File: config.mk
export PLATFORM = ihp-sg13g2
export DESIGN_NAME = mem_port_arbiter
export DESIGN_NICKNAME = d
export VERILOG_FILES = /design/src/rtl/mem_arb_pkg.sv /design/src/rtl/mem_arb_fairness.sv /design/src/rtl/mem_port_arbiter.sv
export SDC_FILE = /design/constraint.sdc
export NUM_CORES = 1
export LEC_CHECK = 0
export ABC_AREA = 1
export BUFFER_PORTS_ARGS = -buffer_cell sg13g2_buf_2
export CAP_MARGIN = 40
export CORE_MARGIN = 24
export CORE_UTILIZATION = 40
export DETAILED_ROUTE_END_ITERATION = 6
export PLACE_DENSITY = 0.71
export SYNTH_ARGS = -nofsm -noshare
export SYNTH_HDL_FRONTEND = slang
export SYNTH_HIERARCHICAL = 1
export SYNTH_SLANG_ARGS = --single-unit
File: constraint.sdc
create_clock -name clk -period 2.27 [get_ports clk]
set_input_delay 0.3405 -clock clk [delete_from_list [all_inputs] [get_ports clk]]
set_output_delay 0.3405 -clock clk [all_outputs]
set_load 0.02 [all_outputs]
File: src/rtl/mem_arb_pkg.sv
// Shared types and default sizes for the unified-memory port arbiter.
package mem_arb_pkg;

  localparam int unsigned DefAw         = 8;
  localparam int unsigned DefDw         = 16;
  localparam int unsigned DefHostStreak = 4;

  typedef enum logic {
    StArb,
    StLock
  } arb_state_e;

  // Which requester owns the read data coming back from memory next cycle.
  typedef enum logic [1:0] {
    TagNone,
    TagHost,
    TagCpu
  } rd_tag_e;

endpackage

File: src/rtl/mem_arb_fairness.sv
// Host streak counter: once the host has won HOST_STREAK consecutive grants
// against a waiting CPU, the CPU is given the next slot.
module mem_arb_fairness
  import mem_arb_pkg::*;
#(
  parameter int unsigned HOST_STREAK = DefHostStreak
) (
  input  logic clk,
  input  logic Rst,
  input  logic cpu_req,
  input  logic host_gnt,
  input  logic cpu_gnt,
  input  logic excl,
  output logic cpu_override
);

  localparam int unsigned SW = $clog2(HOST_STREAK + 1);
  localparam logic [SW-1:0] StreakMax = SW'(HOST_STREAK);

  logic [SW-1:0] streak_q, streak_d;

  // Next streak: held at zero under exclusive host ownership or when the CPU is not waiting.
  always_comb begin
    streak_d = streak_q;
    if (excl || !cpu_req || cpu_gnt) begin
      streak_d = '0;
    end else if (host_gnt && (streak_q != StreakMax)) begin
      streak_d = streak_q + 1'b1;
    end
  end

  // Streak register.
  always_ff @(posedge clk or posedge Rst) begin
    if (Rst) begin
      streak_q <= '0;
    end else begin
      streak_q <= streak_d;
    end
  end

  assign cpu_override = cpu_req && (streak_q == StreakMax);

endmodule

File: src/rtl/mem_port_arbiter.sv
// Request/grant arbiter sharing the single-port unified memory between the
// CPU and the host loader/debug port, with host lock and CPU fairness.
module mem_port_arbiter
  import mem_arb_pkg::*;
#(
  parameter int unsigned AW          = DefAw,
  parameter int unsigned DW          = DefDw,
  parameter int unsigned HOST_STREAK = DefHostStreak
) (
  input  logic          clk,
  input  logic          Rst,
  input  logic          host_req,
  input  logic          host_we,
  input  logic          host_lock,
  input  logic [AW-1:0] host_addr,
  input  logic [DW-1:0] host_wdata,
  output logic          host_gnt,
  output logic          host_rvalid,
  output logic [DW-1:0] host_rdata,
  input  logic          cpu_req,
  input  logic          cpu_we,
  input  logic [AW-1:0] cpu_addr,
  input  logic [DW-1:0] cpu_wdata,
  output logic          cpu_gnt,
  output logic          cpu_rvalid,
  output logic [DW-1:0] cpu_rdata,
  output logic          cpu_stall,
  output logic          locked,
  output logic [AW-1:0] mem_addr,
  output logic [DW-1:0] mem_wdata,
  output logic          mem_we,
  input  logic [DW-1:0] mem_rdata
);

  arb_state_e    state_q;
  rd_tag_e       rd_tag_q, rd_tag_d;
  logic [DW-1:0] host_hold_q, cpu_hold_q;
  logic          excl;
  logic          cpu_override;

  // A lock request excludes the CPU in the same cycle, before the FSM reaches LOCK.
  assign excl = (state_q == StLock) || host_lock;

  mem_arb_fairness #(
    .HOST_STREAK (HOST_STREAK)
  ) u_fairness (
    .clk          (clk),
    .Rst          (Rst),
    .cpu_req      (cpu_req),
    .host_gnt     (host_gnt),
    .cpu_gnt      (cpu_gnt),
    .excl         (excl),
    .cpu_override (cpu_override)
  );

  // Grants, stall and memory mux; everything is forced quiet while reset is asserted.
  always_comb begin
    host_gnt  = !Rst && host_req && (excl || !cpu_override);
    cpu_gnt   = !Rst && cpu_req && !excl && (!host_req || cpu_override);
    cpu_stall = !Rst && cpu_req && !cpu_gnt;
    mem_addr  = host_gnt ? host_addr : cpu_addr;
    mem_wdata = host_gnt ? host_wdata : cpu_wdata;
    mem_we    = (host_gnt && host_we) || (cpu_gnt && cpu_we);
  end

  // Tag the owner of a read issued this cycle.
  always_comb begin
    rd_tag_d = TagNone;
    if (host_gnt && !host_we) begin
      rd_tag_d = TagHost;
    end else if (cpu_gnt && !cpu_we) begin
      rd_tag_d = TagCpu;
    end
  end

  // ARB/LOCK state machine.
  always_ff @(posedge clk or posedge Rst) begin
    if (Rst) begin
      state_q <= StArb;
    end else begin
      unique case (state_q)
        StArb:   if (host_lock)  state_q <= StLock;
        StLock:  if (!host_lock) state_q <= StArb;
        default: state_q <= StArb;
      endcase
    end
  end

  // Read tag and held read data; reset drops any read still in flight.
  always_ff @(posedge clk or posedge Rst) begin
    if (Rst) begin
      rd_tag_q    <= TagNone;
      host_hold_q <= '0;
      cpu_hold_q  <= '0;
    end else begin
      rd_tag_q <= rd_tag_d;
      if (host_rvalid) host_hold_q <= mem_rdata;
      if (cpu_rvalid)  cpu_hold_q  <= mem_rdata;
    end
  end

  assign locked      = (state_q == StLock);
  assign host_rvalid = (rd_tag_q == TagHost);
  assign cpu_rvalid  = (rd_tag_q == TagCpu);
  assign host_rdata  = host_rvalid ? mem_rdata : host_hold_q;
  assign cpu_rdata   = cpu_rvalid ? mem_rdata : cpu_hold_q;

endmodule

## After elaboration in Yosys (flattened, before gate mapping)

Cells that the tools add are included.

| word-level totals | value |
|---|---|
| output and inout bits | 63 |
| logic and storage cells | 46 |
| bits in registers | 38 |

| cells by class | value |
|---|---|
| $add $sub $neg | 1 |
| eq/ne operators | 4 |
| reduce and logical (&&, ||, !) cells | 27 |
| mux-type cells | 9 |

Operators by type and width:

| kind | count |
|---|---|
| 2-to-1 mux 16 bit | 3 |
| logical AND 1 bit | 12 |
| logical NOT 1 bit | 8 |
| 2-to-1 mux 8 bit | 1 |
| logical OR 1 bit | 6 |
| 2-to-1 mux 3 bit | 2 |
| 2-to-1 mux 2 bit | 2 |
| adder 3 x 1 -> 3 bit (second input constant) | 1 |
| equality test 3 bit (second input constant) | 1 |
| inequality test 3 bit (second input constant) | 1 |
| equality test 2 x 1 -> 1 bit (second input constant) | 1 |
| equality test 2 bit (second input constant) | 1 |
| nonzero test 2 bit | 1 |
| 2-to-1 mux 1 bit | 1 |

## Longest topological paths before layout

| logic depth | value |
|---|---|
| word-level depth | 8 |
| gate-level depth with buffers | 11 |
| mapped depth without buffers | 10 |

## Cells and area by module

Netlist, hierarchy kept.

By module, submodules not included:

| module | sequential area each (um^2) | times used | area each (um^2) | cells each |
|---|---|---|---|---|
| mem_port_arbiter | 1714.6 | 1 | 3293.1 | 226 |
| mem_arb_fairness | 147.0 | 1 | 301.2 | 21 |

## Worst setup path after synthesis

Ideal clock, no wire load.

| path | value |
|---|---|
| path kind | input to register |
| start | input port host_req |
| end | register u_fairness.streak_q[2] |
| buffers on the path | 2 |
| arrival | 1142 ps |
| cell stages on the path | 9 |
| slack | 1008 ps |
| cell sequence | nor2b_2 buf_4 nand2_2 buf_8 inv_1 nand3_1 nand2_1 nand2_1 nor2b_1 |

| between the ends | value |
|---|---|
| elaborated cells between the ends (all ways) | 9 |
| classes of those cells | 1 x mux; 8 x reduce/logical |

RTL lines:

| item | line | source |
|---|---|---|
| from (decl) | mem_port_arbiter.sv:12 | `input logic host_req,` |
| logical AND 1 bit (2 in series) | mem_port_arbiter.sv:58 | `host_gnt = !Rst && host_req && (excl \|\| !cpu_override);` |
| via host_gnt | mem_port_arbiter.sv:17 | `output logic host_gnt,` |
| logical AND 1 bit | mem_arb_fairness.sv:27 | `end else if (host_gnt && (streak_q != StreakMax)) begin` |
| nonzero test 2 bit (no source line) | n/a |  |
| to (signal assigned) | mem_arb_fairness.sv:37 | `streak_q <= streak_d;` |
| to (decl) | mem_arb_fairness.sv:20 | `logic [SW-1:0] streak_q, streak_d;` |

The timed path passes the listed nets, and every way through them passes these cells.
A chain may end at the register's enable or synchronous reset.

## Worst setup path in the final report

| path | value |
|---|---|
| start | register u_fairness.streak_q[0] |
| end | output port mem_addr[2] |

| between the ends | value |
|---|---|
| word-level cells in the longest chain between the ends | 6 |

RTL lines:

| item | line | source |
|---|---|---|
| equality test 3 bit | mem_arb_fairness.sv:41 | `assign cpu_override = cpu_req && (streak_q == StreakMax);` |
| logical AND 1 bit | mem_arb_fairness.sv:41 |  |
| via cpu_override | mem_port_arbiter.sv:39 | `logic cpu_override;` |
| logical NOT 1 bit | mem_port_arbiter.sv:58 |  |
| logical OR 1 bit | mem_port_arbiter.sv:58 |  |
| logical AND 1 bit | mem_port_arbiter.sv:58 |  |
| 2-to-1 mux 8 bit | mem_port_arbiter.sv:61 | `mem_addr = host_gnt ? host_addr : cpu_addr;` |
| to (decl) | mem_port_arbiter.sv:29 | `output logic [AW-1:0] mem_addr,` |

The timed path passes the listed nets, and every way through them passes these cells.

==> impl_results.md <==
- RD Place Congestion: 0.611
- Required time of the worst setup path: 1.93 ns
- Number of instances in the synthesized netlist: 247
- Area of the core region: 8580 um^2
- Area growth from synthesis to final layout: 38.3%
- Antenna violations before repair: 0
- Largest fanout on the critical path: 8
- Routed length on Metal3: 5.89 mm
- Summed negative setup slack over all endpoints: 0 ns
- Residual DRC count: 0
- First-pass GRT wire length: 14.2 mm
- Slew at the pin closest to its max-slew limit: 0.230 ns
- Clock-pin slew reported for the worst setup and hold paths after clock tree synthesis: 0.04 ns
- Hold WC Path Type: input port to register
- Clock tree from TritonCTS: built
- Maxcap violations: 0
- Pwr per Cell Area: 352 nW/um^2
- # rows: 24
- Max_slew headroom: 90.8%
- Antenna Violating Nets Remaining: 0
- Detail Route Metal4 WL: 78 um
- Number of I/O port buffers: 133
- Routed vias: 1,984
- Overall Global Routing Usage: 6.58%
- Total power: 1.75 mW
- Setup slack of the most critical reg-to-reg path: 1.13 ns
- Die outline height: 143 um
- Count of final hold-check violations: 0
- Static power due to leakage: 257 nW
- Worst setup SP type: register
- Sinks on the clock net: 38
- Die Wd: 143 um
- Overall overflow remaining after global route: 0
- Buffer depth of the longest clock path: 2
- Synthesized netlist net count: 318
- Run status: finished clean
- Final worst path period need: 1.74 ns
- Post-cts repair resize count: 0
- Fill cell instance count of the final layout: 474
- Top-level I/O count: 134
- Startpoint-to-endpoint class of the critical path: register to primary output
- Metal2 wire length: 3.87 mm
- Dpl hpwl: 8.44 mm
- Number of unique standard cell types used by synthesis: 22
- H-tree level count: 3
- Post-synthesis sequential area ratio: 51.8%
- Unrepaired setup endpoints after global routing: no
- Post-synth top area cell: sg13g2_dfrbpq_1
- Top routing layer used: Metal4
- Total iterations of the first detailed-routing run: 4
- Endpoint type of the worst setup path: primary output
- Share of final-layout standard cells stronger than drive strength 1: 41.4%
- Post-CTS setup-driven buffer insertion count: 0
- Number of buffers inserted by hold repair at cts: 0
- Number of global-route vias before repair: 2,098
- Drt first-iter violations: 62
- Latest clock arrival within the worst-skew pair: 0.22 ns
- Area share of the largest cell type after synthesis: 51.8%
- Die area: 20,400 um^2
- Count of antenna diodes in the layout: 0
- Total setup violations reported at the end of the flow: 0
- Clock buffers created by TritonCTS: 9
- Synthesized cell area: 3590 um^2
- Pins over their fanout limit: 0
- N_taps: 0
- Routed wirelength normalized by instance count: 24.5 um
- Clock tree root driver cell: sg13g2_buf_4
- Post-synthesis area per instance: 14.6 um^2
- Post-route clock skew: 0.00543 ns
- Worst slack on hold paths: 0.218 ns
- Worst ir drop on vdd: 4750 uV
- Number of flip-flops and latches in the synthesized netlist: 38
- Number of warnings issued by yosys: 4
- Wirelength, routed: 9.84 mm
- Via count normalized by instance count: 4.95
- Pins Over Slew Limit: 0
- Ranking of synthesized cells by area: sg13g2_dfrbpq_1 (52%), sg13g2_nand2_1 (14%), sg13g2_o21ai_1 (8.1%)
- Number of nets in the final layout: 472
- Initial core utilization: 41.9%
- Arrival time of data at the critical path endpoint: 1.40 ns
- Crit share post-route: 76.5%
- Maximum number of pins on one net before global-route repair: 9
- Fmax: 576 MHz
cell usage after synthesis, drive strengths merged:
| cell type | number |
|---|---|
| dfrbpq | 38 |
| nand2b | 1 |
| and2 | 1 |
| nor2 | 4 |
| nand2 | 90 |
| nand4 | 2 |
| buf | 14 |
| nand3 | 26 |
| inv | 30 |
| nor2b | 2 |
| o21ai | 32 |
| xnor2 | 1 |
| nor3 | 4 |
| a21oi | 2 |
through the flow:
step	util, %	setup WS, ns	std cells	area (um^2)
floorplan	-	1.01	247	3590
global placement	56.3	0.748	390	4830
detailed placement	56.3	0.723	390	4830
CTS	58.0	0.507	401	4970
global route	58.0	0.359	401	4970
finish	58.0	0.534	401	4970
power breakdown:
part | total, mW | internal, mW | switching, mW
registers | 1.06 | 1.04 | 0.0176
logic | 0.397 | 0.157 | 0.239
clock network | 0.292 | 0.148 | 0.144
total | 1.75 | 1.35 | 0.401
cell type report:
| cell class | instances | area, um^2 | share of cell area (%) |
|---|---|---|---|
| sequential | 38 | 1860 | 37.4 |
| multi-input combinational | 165 | 1420 | 28.6 |
| timing repair buffer | 157 | 1380 | 27.8 |
| inverter | 30 | 165 | 3.32 |
| clock buffer | 9 | 131 | 2.63 |
| clock inverter | 2 | 10.9 | 0.219 |
final timing paths:
kind,depth (start not counted),startpoint,endpoint
worst max-delay path,8,u_fairness/streak_q[0]$_DFFE_PP0P_,mem_addr[2]
worst min-delay path,1,host_lock,locked$_DFF_PP0_
worst max register to register,7,u_fairness/streak_q[0]$_DFFE_PP0P_,u_fairness/streak_q[0]$_DFFE_PP0P_
worst min register to register,2,cpu_hold_q[7]$_DFF_PP0_,cpu_hold_q[7]$_DFF_PP0_
max in group asynchronous,4,Rst,cpu_hold_q[3]$_DFF_PP0_
min in group asynchronous,2,Rst,u_fairness/streak_q[0]$_DFFE_PP0P_
worst max-delay path: stages (launching register included):
cell             delay, ns
sg13g2_dfrbpq_1       0.21
sg13g2_nor3_1         0.15
sg13g2_and2_1         0.14
sg13g2_nand2_2        0.11
sg13g2_nand2_2        0.10
sg13g2_buf_1          0.22
sg13g2_nand2_1        0.10
sg13g2_nand2_1        0.04
sg13g2_buf_2          0.10
per-layer routing:
metal,track usage (%),up-vias
Metal5,0,-
Metal4,0,0
Metal3,13.8,14
Metal2,12.2,857
Metal1,-,1113
sequential cells by signal, indices dropped and copies added (netlist names):
name / count
cpu_hold_q: 16
host_hold_q: 16
locked: 1
rd_tag_q: 2
u_fairness/streak_q: 3
placed cells by master (no fill, tap or decap), types with 2 or more instances in the layout:
| master | count |
|---|---|
| sg13g2_buf_2 | 133 |
| sg13g2_nand2_1 | 70 |
| sg13g2_dfrbpq_1 | 38 |
| sg13g2_o21ai_1 | 32 |
| sg13g2_inv_1 | 31 |
| sg13g2_nand3_1 | 26 |
| sg13g2_buf_1 | 24 |
| sg13g2_nand2_2 | 20 |
| sg13g2_buf_4 | 9 |
| sg13g2_nor2_1 | 3 |
| sg13g2_nor3_1 | 3 |
| sg13g2_a21oi_1 | 2 |
| sg13g2_nand4_1 | 2 |
cell families after synthesis:
| logic type | after synthesis | share of synthesized area (%) |
|---|---|---|
| flops | 38 | 51.8 |
| buf+inv | 44 | 8.63 |
| simple gates | 130 | 30.6 |
| xor+xnor | 1 | 0.404 |
| compound gates | 34 | 8.58 |
Note: power is estimated with default switching activity, not from simulation.
